### config.mk
export PLATFORM = ihp-sg13g2
export DESIGN_NAME = instruction_fetch_unit
export DESIGN_NICKNAME = d
export VERILOG_FILES = /design/src/rtl/fetch_pkg.sv /design/src/rtl/fetch_pc_gen.sv /design/src/rtl/instruction_fetch_unit.sv
export SDC_FILE = /design/constraint.sdc
export NUM_CORES = 1
export LEC_CHECK = 0
export BUFFER_PORTS_ARGS = -buffer_cell sg13g2_buf_2
export CAP_MARGIN = 20
export CELL_PAD_IN_SITES_DETAIL_PLACEMENT = 1
export CELL_PAD_IN_SITES_GLOBAL_PLACEMENT = 1
export CORE_ASPECT_RATIO = 1.1
export CORE_MARGIN = 24
export CORE_UTILIZATION = 39
export CTS_CLUSTER_SIZE = 8
export DETAILED_ROUTE_END_ITERATION = 6
export PLACE_DENSITY = 0.85
export SLEW_MARGIN = 10
export SYNTH_ARGS = -nofsm -noshare
export SYNTH_HDL_FRONTEND = slang
export SYNTH_SLANG_ARGS = --single-unit
### constraint.sdc
create_clock -name clk -period 1.36 [get_ports clk]
set_input_delay 0.204 -clock clk [delete_from_list [all_inputs] [get_ports clk]]
set_output_delay 0.204 -clock clk [all_outputs]
set_load 0.02 [all_outputs]
### src/rtl/fetch_pkg.sv
// Shared types and helpers for the instruction fetch stage.
package fetch_pkg;

  // Fetch controller states: IDLE marks a restart/abandon cycle, FETCH requests words.
  typedef enum logic {
    IDLE  = 1'b0,
    FETCH = 1'b1
  } fetch_state_e;

  // Memory direction encoding; the fetch stage only ever reads.
  localparam logic RW_READ = 1'b1;

  // Advance a PC by step and wrap it to the given width (width <= 32).
  function automatic logic [31:0] next_pc(input logic [31:0] pc,
                                          input logic [31:0] step,
                                          input int unsigned width);
    logic [31:0] mask;
    if (width >= 32) mask = '1;
    else             mask = (32'd1 << width) - 32'd1;
    return (pc + step) & mask;
  endfunction

endpackage

### src/rtl/fetch_pc_gen.sv
// Fetch PC register: reset beats redirect, redirect beats sequential advance.
module fetch_pc_gen
  import fetch_pkg::*;
#(
  parameter int PC_WIDTH = 8,
  parameter int RESET_PC = 0,
  parameter int PC_STEP  = 1
) (
  input  logic                clk,
  input  logic                reset,
  input  logic                redirect,
  input  logic [PC_WIDTH-1:0] redirect_pc,
  input  logic                advance,
  output logic [PC_WIDTH-1:0] fetch_pc
);

  localparam logic [PC_WIDTH-1:0] RESET_PC_V = PC_WIDTH'(RESET_PC);

  logic [PC_WIDTH-1:0] pc_inc;

  assign pc_inc = PC_WIDTH'(next_pc(32'(fetch_pc), 32'(PC_STEP), PC_WIDTH));

  // Load the PC on reset or redirect, otherwise step it past each accepted word.
  always_ff @(posedge clk) begin
    if (!reset)        fetch_pc <= RESET_PC_V;
    else if (redirect) fetch_pc <= redirect_pc;
    else if (advance)  fetch_pc <= pc_inc;
  end

endmodule

### src/rtl/instruction_fetch_unit.sv
// Fetch stage: PC, memory read request and a one-entry instruction register.
//
// Handshakes:
//   memory side : a word is taken on an edge where mem_req && mem_ready and no
//                 redirect is present; mem_address/mem_req stay put while waiting.
//   decode side : instr_valid offers instruction_out/pc_out; the word is consumed
//                 on an edge where instr_valid && !stall, and held while stall=1.
// ADDR_WIDTH must be at least PC_WIDTH; the address is the zero-extended PC.
module instruction_fetch_unit
  import fetch_pkg::*;
#(
  parameter int PC_WIDTH   = 8,
  parameter int ADDR_WIDTH = 16,
  parameter int DATA_WIDTH = 32,
  parameter int RESET_PC   = 0,
  parameter int PC_STEP    = 1
) (
  input  logic                  clk,
  input  logic                  reset,
  input  logic                  stall,
  input  logic                  redirect,
  input  logic [PC_WIDTH-1:0]   redirect_pc,
  output logic                  mem_req,
  output logic                  mem_rw,
  output logic [ADDR_WIDTH-1:0] mem_address,
  input  logic                  mem_ready,
  input  logic [DATA_WIDTH-1:0] mem_data,
  output logic                  instr_valid,
  output logic [DATA_WIDTH-1:0] instruction_out,
  output logic [PC_WIDTH-1:0]   pc_out,
  output fetch_state_e          dbg_state
);

  localparam logic [PC_WIDTH-1:0] RESET_PC_V = PC_WIDTH'(RESET_PC);

  fetch_state_e        state;
  fetch_state_e        state_next;
  logic                accept;
  logic                consume;
  logic [PC_WIDTH-1:0] fetch_pc;

  fetch_pc_gen #(
    .PC_WIDTH (PC_WIDTH),
    .RESET_PC (RESET_PC),
    .PC_STEP  (PC_STEP)
  ) u_pc_gen (
    .clk         (clk),
    .reset       (reset),
    .redirect    (redirect),
    .redirect_pc (redirect_pc),
    .advance     (accept),
    .fetch_pc    (fetch_pc)
  );

  assign mem_address = ADDR_WIDTH'(fetch_pc);
  assign mem_rw      = RW_READ;
  assign dbg_state   = state;

  // State register; reset and redirect both restart through IDLE.
  always_ff @(posedge clk) begin
    if (!reset) state <= IDLE;
    else        state <= state_next;
  end

  // Next state, memory request and handshake strobes.
  always_comb begin
    state_next = state;
    mem_req    = 1'b0;
    case (state)
      IDLE:    state_next = FETCH;
      FETCH:   mem_req    = reset && (!instr_valid || !stall);
      default: state_next = IDLE;
    endcase
    if (redirect) state_next = IDLE;
    // A redirect in the same cycle discards whatever the memory returns.
    accept  = mem_req && mem_ready && !redirect;
    consume = instr_valid && !stall;
  end

  // Instruction register: flush on redirect, load on accept, drain on consume.
  always_ff @(posedge clk) begin
    if (!reset) begin
      instr_valid     <= 1'b0;
      instruction_out <= '0;
      pc_out          <= RESET_PC_V;
    end else if (redirect) begin
      instr_valid <= 1'b0;
    end else if (accept) begin
      instr_valid     <= 1'b1;
      instruction_out <= mem_data;
      pc_out          <= fetch_pc;
    end else if (consume) begin
      instr_valid <= 1'b0;
    end
  end

endmodule

---- Yosys cells after proc, flatten, opt, wreduce, memory -nomap -nowiden ----
Index checks and enable logic that the tools add are counted.
cells by class
  add/sub/neg operators ................... 1
  bitwise operators ....................... 2
  multiplexer cells ....................... 6
  reduce and logical (&&, ||, !) cells .... 12
operators with widths
  cell                   count
  $mux W8                2
  $add A8 B1 Y8 const B  1
  $logic_and A1 B1 Y1    4
  $mux W1                4
  $reduce_bool A2 Y1     2
  $logic_not A1 Y1       3
  $not A1 Y1             2
  $reduce_and A2 Y1      1
  $reduce_or A2 Y1       1
  $logic_or A1 B1 Y1     1
word-level totals
  input port bits ......................... 45
  output and inout bits ................... 60
  register bits after elaboration ......... 50
  word-level logic and storage cells ...... 26

---- Longest topological paths before layout ----
Gate-level depths: netlist (run 1).
  depth after elaboration ................. 8
  mapped depth ............................ 6
  mapped depth without buffers ............ 4

---- Hierarchy ----
A second synthesis (run 1) with hierarchy kept.
second synthesis, totals
  cell total of the unflattened synthesis .. 201
  area, all modules ....................... 4,251.1 um^2
by module, submodules not included
  module                  times used  cells each  seq. area each (um^2)  area an instance (um^2)
  instruction_fetch_unit  1           151         2,057.5                3,441.9
  fetch_pc_gen            1           50          391.9                  809.2

---- Worst setup path after synthesis (run 1) ----
OpenSTA, ideal clock, no wires.
  path type ............................... reg2reg
  start point ............................. reg instr_valid
  end point ............................... reg pc_out[0]
  library setup time ...................... 0.117 ns
  setup slack ............................. 0.290 ns
  cell stages (with the launch flop) ...... 6
  arrival time ............................ 0.953 ns
  path buffers ............................ 1
  clock period less this slack ............ 1.070 ns
  required time ........................... 1.243 ns
  cells stage by stage .................... dfrbpq_1 and2_1 nor3_2 buf_8 mux2_1 and2_1
between the ends
  longest elaborated chain between the ends .. 7
ends and longest elaborated chain
  what                                RTL line                      text
  start: declaration                  instruction_fetch_unit.sv:28  output logic instr_valid,
  start signal: assignment            instruction_fetch_unit.sv:83  instr_valid <= 1'b0;
  start signal: assignment            instruction_fetch_unit.sv:87  instr_valid <= 1'b0;
  start signal: assignment            instruction_fetch_unit.sv:89  instr_valid <= 1'b1;
  $logic_not A1 Y1                    instruction_fetch_unit.sv:71  FETCH: mem_req = reset && (!instr_valid || !stall);
  $logic_or A1 B1 Y1                  instruction_fetch_unit.sv:71
  $logic_and A1 B1 Y1                 instruction_fetch_unit.sv:71
  $mux W1                             instruction_fetch_unit.sv:69  case (state)
  $logic_and A1 B1 Y1 (2 in series)   instruction_fetch_unit.sv:76  accept = mem_req && mem_ready && !redirect;
  $reduce_and A2 Y1 (no source line)  n/a
  end signal: assignment              instruction_fetch_unit.sv:91  pc_out <= fetch_pc;
  end: declaration                    instruction_fetch_unit.sv:30  output logic [PC_WIDTH-1:0] pc_out,
No other way between the ends.
A chain may end at the register's enable or synchronous reset.

---- Final worst setup path (run 1) ----
  start point ............................. reg state, in the netlist dbg_state
  end point ............................... reg instruction_out[13]
between the ends
  longest elaborated chain between the ends .. 4
ends and longest elaborated chain
  what                                RTL line                      text
  start: declaration                  instruction_fetch_unit.sv:36  fetch_state_e state;
  start signal: assignment            instruction_fetch_unit.sv:62  else state <= state_next;
  $mux W1                             instruction_fetch_unit.sv:69
  $logic_and A1 B1 Y1 (2 in series)   instruction_fetch_unit.sv:76
  $reduce_and A2 Y1 (no source line)  n/a
  end signal: assignment              instruction_fetch_unit.sv:90  instruction_out <= mem_data;
  end: declaration                    instruction_fetch_unit.sv:29  output logic [DATA_WIDTH-1:0] instruction_out,
No other way between the ends.

==> results.toml, run 1 <==
[outcome]
status = "finished, final reports clean"

[worst_setup_path]
crit_arrival_ns = 1.30
reg2reg_slack_ns = 0.19
path_max_fanout = 7
cp.required_ns = 1.48
cp_num_buf_inv = 2
crit_family = "simple AND/OR/NAND/NOR gates"
crit_path_end_kind = "register"
worstSetupPathType = "reg -> reg"
cpPeakStageDelay_ns = 0.24
critPathLaunchType = "register"
crit_chain = "nand2_2 -> nor3_2 -> buf_8 -> buf_1 -> mux2_1 -> and2_1"
slowest_stage = "dfrbpq_1"

[grt]
grt_max_degree = 9
grt_pass1_vias = 2026
grt_overflow = 0
grt_usage_pct = 5.91
grt_pass1_wl_mm = 14.7
antenna_found_initial = 0

[power]
powerDensity_nw_per_um2 = 499
clockPowerShare_pct = 21.0
p_switching_w = 0.000465
seqPwrFrac_pct = 71.9
combPwrFrac_pct = 7.0
max-vdd-ir-drop_mv = 2.81
p_leak_nw = 302
p_int_w = 0.00236
switching_share_pct = 16.5

[die]
initial_core_util_pct = 40.8
die_w_um = 148
design.core.area_sq_um = 10600
die_y_um = 158
die-area_sq_um = 23500
rows = 28
io_pins = 105
tapCellCount = 0

[cells_and_area]
drive_gt1_share_pct = 30.6
nNetsFinal = 407
final_common_cell = "buf_2"
syn2layout_area_growth_pct = 31.2
final_cell_mix = "buf_2, tiehi, dfrbpq_1"
final_cells = 366
postLayoutCellArea_sq_um = 5660
antenna_cells = 0

[sta]
hold_slack_ns = 0.167
rsz0062_at_grt = "no"
timing.final.crit_share_pct = 86.2
worst_pin_slew_ns = 0.271
post-route-min-period_ns = 1.17
fmax_mhz = 853
fin_ws_ns = 0.188
setup_violations = 0
setup_tns_ns = 0
final_max_slew_viol_count = 0
final_hold_viol_count = 0
fin_skew_ns = 0.00581
drv_fanout = 0
relSlewSlack_pct = 89.2

[yosys]
syn_inst = 204
synthDistinctLibCells = 26
syn_area_sq_um = 4320
ys_warn_count = 1
ys_seq_area_share_pct = 56.7
syn_area_per_cell_sq_um = 21.2
yosys_register_bits = 50

[cts]
cts_resized = 0
cts_tree = "done"
cts_hold_buffers = 0
cts_setup_buffers = 0
clock_path_buffers = 2
cts-root-buf = "buf_4"
htree_levels = 3
numCtsBuffers = 9
path_clk_slew_ns = 0.05
cts.sinks = 50
insertion_delay_ns = 0.23

[drt]
metal4WireLength_um = 67
drtIter0Drc = 73
wl_per_cell_um = 27.5
vias_per_cell = 4.81
first_pass_iters = 4
wl_metal2_mm = 5.91
ant_nets = 0
metal3_length_mm = 4.09
maxUsedRoutingLayer = "Metal4"
vias = 1759
totalWireLength_mm = 10.1
drc = 0

[flow_run]
drv_cap = 0

[placed_design]
place_congestion = 0.525
numPortBuffers = 95
post-place-cells = 351
place_ws_ns = 0.0717
placed_cell_area_sq_um = 5500
dp.final_hpwl_mm = 8.25

[worst_hold_path]
hold_class = "in -> reg"
[power by group through the flow]
stage / Clock, W / Sequential (W) / Combinational [W]
4_1_cts: 0.000617 / 0.00203 / 0.000197
2_1_floorplan: 0 / 0.00208 / 0.0000998
5_1_grt: 0.000670 / 0.00204 / 0.000220
3_3_place_gp: 0 / 0.00206 / 0.000192
6_report: 0.000595 / 0.00204 / 0.000199
3_5_place_dp: 0 / 0.00206 / 0.000196
[area by class of cell]
type                       instances  area (sq um)
clock buffer                       9           131
fill                             706          4900
multi-input combinational        128          1600
sequential                        50          2450
clock inverter                     6          32.7
inverter                           4          21.8
tie                               59           428
timing repair buffer             110           998
[worst paths after layout]
path                               startpoint                                 to  depth (start not counted)
max                      dbg_state$_SDFF_PN0_   instruction_out[13]$_SDFFE_PN0P_                          6
min                            redirect_pc[4]  u_pc_gen.fetch_pc[4]$_SDFFE_PN0P_                          3
max reg2reg              dbg_state$_SDFF_PN0_   instruction_out[13]$_SDFFE_PN0P_                          6
min reg2reg  instruction_out[10]$_SDFFE_PN0P_   instruction_out[10]$_SDFFE_PN0P_                          2
[worst reg2reg max path: cells and delay by family (launching register included)]
family,cells,stage delay [ns]
buf+inv,2,0.29
flops,1,0.24
simple gates,3,0.33
mux,1,0.21
[registers in the layout, indices dropped and copies added, names as in the netlist]
| name | cells |
|---|---|
| pc_out | 8 |
| u_pc_gen.fetch_pc | 8 |
| instruction_out | 32 |
| instr_valid | 1 |
| dbg_state | 1 |
[cells by family (layout without fill, tap and decap cells)]
kind of cell	after synthesis	in the layout	share of synthesized area (%)
XOR/XNOR	4	4	1.35
other	2	59	0.336
buffers and inverters	24	129	5.76
AO/OA/AOI/OAI	17	17	3.74
flip-flops	50	50	56.7
multiplexers	40	40	16.8
AND/OR/NAND/NOR	67	67	15.3
[routing by layer]
layer   up-vias  GRT usage [%]
Metal1      977              -
Metal2      772           16.2
Metal3       10           8.42
Metal4        0              0
Metal5        -              0
[cells in the mapped netlist (all sizes together)]
cell type	n	area (sq um)
nor4	1	10.9
buf	20	227
mux2	40	726
nand3b	1	12.7
nand2	2	18.1
or2	2	18.1
xor2	2	29.0
and2	45	408
and4	2	29.0
a21o	2	25.4
dfrbpq	50	2450
nand2b	3	32.7
tielo	1	7.26
a21oi	8	72.6
tiehi	1	7.26
xnor2	2	29.0
and3	3	38.1
nor3	3	41.7
nand4	2	21.8
o21ai	7	63.5
inv	4	21.8
nand3	3	27.2
[through the flow]
| step | total power (W) | utilization [%] |
|---|---|---|
| global placement | 0.00226 | 52.1 |
| detailed placement | 0.00226 | 52.1 |
| floorplan | 0.00218 | - |
| finish | 0.00283 | 53.6 |
| global route | 0.00292 | 53.6 |
| CTS | 0.00285 | 53.6 |
Power figures use the tool's default switching activity.
==> run 2, diff against run 1 <==
==> constraint.sdc (replaced) <==
create_clock -name clk -period 1.36 [get_ports clk]
set_input_delay 0.272 -clock clk [delete_from_list [all_inputs] [get_ports clk]]
set_output_delay 0.272 -clock clk [all_outputs]
set_load 0.02 [all_outputs]
==> results.toml, run 2 (synthesis gave the netlist of run 1 again) <==
[cells_and_area]
nNetsFinal = 410
antenna_cells = 0
n_fill_cell = 735
syn2layout_area_growth_pct = 31.9
finish.utilization_pct = 53.9
drive_gt1_share_pct = 30.6
top_regs = "instruction_out (32), pc_out (8), u_pc_gen.fetch_pc (8)"
top_register = "instruction_out"
postLayoutCellArea_sq_um = 5690
final_cell_mix = "buf_2, tiehi, dfrbpq_1"
largest_reg_flops = 32
final_common_cell = "buf_2"

[worst_setup_path]
cp_num_buf_inv = 2
slowest_stage = "dfrbpq_1"
crit_arrival_ns = 1.30
worstSetupPathType = "reg -> reg"
crit_chain = "and2_1 -> nor3_2 -> buf_4 -> buf_2 -> mux2_1 -> and2_1"
path_common_cell = "and2_1"
cpPeakStageDelay_ns = 0.20
crit_path_end_kind = "register"
path_max_fanout = 8
rr_startpoint = "instr_valid$_SDFFE_PP0P_"
critPathLaunch = "instr_valid$_SDFFE_PP0P_"
crit_family = "simple AND/OR/NAND/NOR gates"
critPathLaunchType = "register"
cp.required_ns = 1.48

[grt]
grt_pass1_wl_mm = 14.7
grt_max_degree = 9
grt_pass1_vias = 1938
antenna_found_initial = 0
grt_overflow = 0
grt_usage_pct = 6.03

[die]
io_pins = 105
rows = 28
initial_core_util_pct = 40.8
design.core.area_sq_um = 10600
die_w_um = 148
die-area_sq_um = 23500
die_y_um = 158
tapCellCount = 0

[cts]
htree_levels = 3
cts_hold_buffers = 0
numCtsBuffers = 9
insertion_delay_ns = 0.23
cts_resized = 0
cts_setup_buffers = 0
cts_tree = "done"
cts-root-buf = "buf_4"
cts.sinks = 50
path_clk_slew_ns = 0.05
clock_path_buffers = 2

[drt]
metal4WireLength_um = 31
vias = 1731
ant_nets = 0
first_pass_iters = 4
vias_per_cell = 4.69
drc = 0
wl_per_cell_um = 27.8
metal3_length_mm = 3.96
wl_metal2_mm = 6.26
totalWireLength_mm = 10.3
drtIter0Drc = 51

[worst_hold_path]
hold_class = "in -> reg"
min_from = "reset"

[sta]
hold_slack_ns = 0.210
timing.final.crit_share_pct = 86.6
drv_fanout = 0
relSlewSlack_pct = 88.5
setup_violations = 0
fmax_mhz = 849
final_hold_viol_count = 0
worst_pin_slew_ns = 0.288
post-route-min-period_ns = 1.18
fin_skew_ns = 0.00288
rsz0062_at_grt = "no"
final_max_slew_viol_count = 0
setup_tns_ns = 0

[power]
max-vdd-ir-drop_mv = 4.60
power_w = 0.00283
powerDensity_nw_per_um2 = 497
p_leak_nw = 297

[placed_design]
placed_cell_area_sq_um = 5530
dp.final_hpwl_mm = 8.62
numPortBuffers = 95
place_congestion = 0.523

[outcome]
status = "finished, final reports clean"

[flow_run]
drv_cap = 0
-- run 2: cell count changes in the layout (fill, tap and decap cells not counted), sizes merged --
| cell | delta |
|---|---|
| buf | +3 |
-- run 2: through the flow --
| step | cells | setup WS [ns] |
|---|---|---|
| after global placement | 354 | 0.0920 |
| after detailed placement | 354 | 0.0374 |
| after floorplan | 261 | 0.255 |
| after CTS | 369 | 0.166 |
| after global routing | 369 | 0.0887 |
| final | 369 | 0.182 |
-- run 2: worst paths after layout --
| check | to | slack, ns | depth (start not counted) |
|---|---|---|---|
| worst max-delay path | instruction_out[12]$_SDFFE_PN0P_ | 0.18 | 6 |
| worst max register to register | instruction_out[12]$_SDFFE_PN0P_ | 0.18 | 6 |
| worst min register to register | instruction_out[16]$_SDFFE_PN0P_ | 0.39 | 2 |
| worst min-delay path | instr_valid$_SDFFE_PP0P_ | 0.21 | 3 |
-- run 2: worst reg2reg max path, stage by stage (launching register included) --
cell and delay, ns:
dfrbpq_1 0.20, and2_1 0.13, nor3_2 0.15, buf_4 0.16
buf_2 0.16, mux2_1 0.19, and2_1 0.08
-- run 2: report_power, final --
| group | internal [W] | total [W] | switching, W |
|---|---|---|---|
| clock | 0.000258 | 0.000593 | 0.000335 |
| combinational | 0.0000908 | 0.000200 | 0.000109 |
| sequential | 0.00202 | 0.00203 | 0.0000181 |
| total | 0.00236 | 0.00283 | 0.000462 |
-- run 2: layer usage --
metal | GRT usage [%] | vias to the layer above | part of all wire, %
Metal4 | 0 | 0 | 0.30
Metal1 | - | 987 | -
Metal3 | 8.09 | 6 | 39
Metal2 | 17.2 | 738 | 61
Metal5 | 0 | - | 0
-- run 2: layout make-up --
class	instances	area, sq um	area share, %
sequential	50	2450	43.0
multi-input combinational	128	1600	28.2
timing repair buffer	113	1030	18.0
tie	59	428	7.52
clock buffer	9	131	2.29
clock inverter	6	32.7	0.574
inverter	4	21.8	0.382
==> run 3, diff against run 2 <==
Settings changed: ABC_AREA set to 1, CORE_UTILIZATION 39 to 37, TNS_END_PERCENT set to 20.
==> results.toml, run 3 <==
[cells_and_area]
finish.utilization_pct = 51.9
final_common_cell = "buf_2"
top_regs = "instruction_out (32), pc_out (8), u_pc_gen.fetch_pc (8)"
postLayoutCellArea_sq_um = 5530
syn2layout_area_growth_pct = 33.0
largest_reg_flops = 32
final_cell_mix = "buf_2, inv_1, tiehi"
n_fill_cell = 792
drive_gt1_share_pct = 25.4
top_register = "instruction_out"
antenna_cells = 0
nNetsFinal = 463

[worst_setup_path]
critPathLaunchType = "register"
slowest_stage = "buf_1"
cp_num_buf_inv = 2
crit_path_end_kind = "register"
crit_family = "buffers and inverters"
crit_chain = "nand2_1 -> nand4_1 -> nor2_2 -> buf_1 -> buf_1 -> o21ai_1 -> a21oi_1"
crit_arrival_ns = 1.27
path_common_cell = "buf_1"
cpPeakStageDelay_ns = 0.20
cp.required_ns = 1.46
worstSetupPathType = "reg -> reg"
path_max_fanout = 8

[cts]
clock_path_buffers = 2
htree_levels = 3
path_clk_slew_ns = 0.05
cts-root-buf = "buf_4"
cts_hold_buffers = 0
cts_tree = "done"
insertion_delay_ns = 0.23
cts_resized = 0
cts_setup_buffers = 0
cts.sinks = 50
numCtsBuffers = 9

[yosys]
ys_top_cells_by_count = "dfrbpq_1, inv_1, a21oi_1"
syn_area_sq_um = 4160
yosys.area.top_type = "dfrbpq_1"
ys_seq_area_share_pct = 58.9
ys_top_cells_by_area = "dfrbpq_1, a21oi_1, o21ai_1"
yosysMostFrequentCell = "dfrbpq_1"
synth_top_flop_cell = "dfrbpq_1"
yosys_register_bits = 50
syn_inst = 252
ys_warn_count = 1
synth.top_cell.area_share_pct = 58.9
syn_area_per_cell_sq_um = 16.5
synthDistinctLibCells = 20

[sta]
fin_skew_ns = 0.00640
final_max_slew_viol_count = 0
worst_pin_slew_ns = 0.176
final_hold_viol_count = 0
setup_tns_ns = 0
post-route-min-period_ns = 1.16
relSlewSlack_pct = 93.0
drv_fanout = 0
fmax_mhz = 861
fin_ws_ns = 0.199
timing.final.crit_share_pct = 85.4
setup_violations = 0
rsz0062_at_grt = "no"

[drt]
wl_per_cell_um = 24.6
vias = 2024
drtIter0Drc = 122
first_pass_iters = 4
ant_nets = 0
vias_per_cell = 4.80
drc = 0
totalWireLength_mm = 10.4

[grt]
grt_usage_pct = 6.08
grt_max_degree = 9
grt_pass1_wl_mm = 15.6
antenna_found_initial = 0
grt_overflow = 0
grt_pass1_vias = 2218

[die]
initial_core_util_pct = 39.0
die_y_um = 159
rows = 28
die-area_sq_um = 23700
io_pins = 105
design.core.area_sq_um = 10700
die_w_um = 149
tapCellCount = 0

[power]
seqPwrFrac_pct = 71.9
combPwrFrac_pct = 7.5
max-vdd-ir-drop_mv = 4.18
switching_share_pct = 16.8
powerDensity_nw_per_um2 = 515
p_int_w = 0.00237
p_switching_w = 0.000479
p_leak_nw = 301
clockPowerShare_pct = 20.6
power_w = 0.00285

[placed_design]
placed_cell_area_sq_um = 5370
place_ws_ns = 0.0425
place_congestion = 0.557
dp.final_hpwl_mm = 8.63
numPortBuffers = 95

[outcome]
status = "finished, final reports clean"

[worst_hold_path]
hold_class = "in -> reg"

[flow_run]
drv_cap = 0
==> run 3: kinds of logic after synthesis <==
group | share of synthesized area [%]
xor+xnor | 1.05
compound gates | 21.0
other cells | 0.349
flops | 58.9
buf+inv | 12.7
simple gates | 6.06
==> run 3: worst paths after layout <==
kind / from / end / slack [ns] / cells past startpoint
setup / recovery: instr_valid$_SDFFE_PP0P_ / instruction_out[16]$_SDFFE_PN0P_ / 0.20 / 7
hold / removal: mem_data[13] / instruction_out[13]$_SDFFE_PN0P_ / 0.20 / 3
setup reg to reg: instr_valid$_SDFFE_PP0P_ / instruction_out[16]$_SDFFE_PN0P_ / 0.20 / 7
hold reg to reg: pc_out[7]$_SDFFE_PN0P_ / pc_out[7]$_SDFFE_PN0P_ / 0.31 / 2
==> run 3: layout make-up <==
| class | count | area [sq um] | share of cell area [%] |
|---|---|---|---|
| inverters | 48 | 261 | 4.72 |
| flip-flops and latches | 50 | 2450 | 44.3 |
| tie cells | 59 | 428 | 7.74 |
| clock buffers | 9 | 131 | 2.36 |
| clock inverters | 6 | 32.7 | 0.590 |
| repair buffers | 122 | 1060 | 19.2 |
| multi-input cells | 128 | 1170 | 21.1 |
==> run 3: through the flow <==
step                      hold WS, ns  instances
after floorplan                 0.325        309
after global placement          0.296        407
after detailed placement        0.304        407
after CTS                       0.188        422
after global routing            0.170        422
final                           0.201        422
==> run 3: layer usage <==
layer	wire, um	track usage, %	up-vias
Metal1	-	-	1125
Metal2	5750	15.7	886
Metal3	4570	9.23	13
Metal4	80	0	0
Metal5	0	0	-
==> run 3: power groups by stage <==
stage          combinational [W]  sequential (W)  clock (W)
6_report                0.000215         0.00205   0.000585
5_1_grt                 0.000240         0.00205   0.000682
4_1_cts                 0.000213         0.00205   0.000613
3_5_place_dp            0.000211         0.00208          0
3_3_place_gp            0.000205         0.00207          0
2_1_floorplan          0.0000982         0.00209          0
==> run 3: worst register-to-register path, stage delays in order, from the launching register on <==
cell,delay [ns]
dfrbpq_1,0.18
nand2_1,0.06
nand4_1,0.14
nor2_2,0.10
buf_1,0.18
buf_1,0.20
o21ai_1,0.09
a21oi_1,0.07
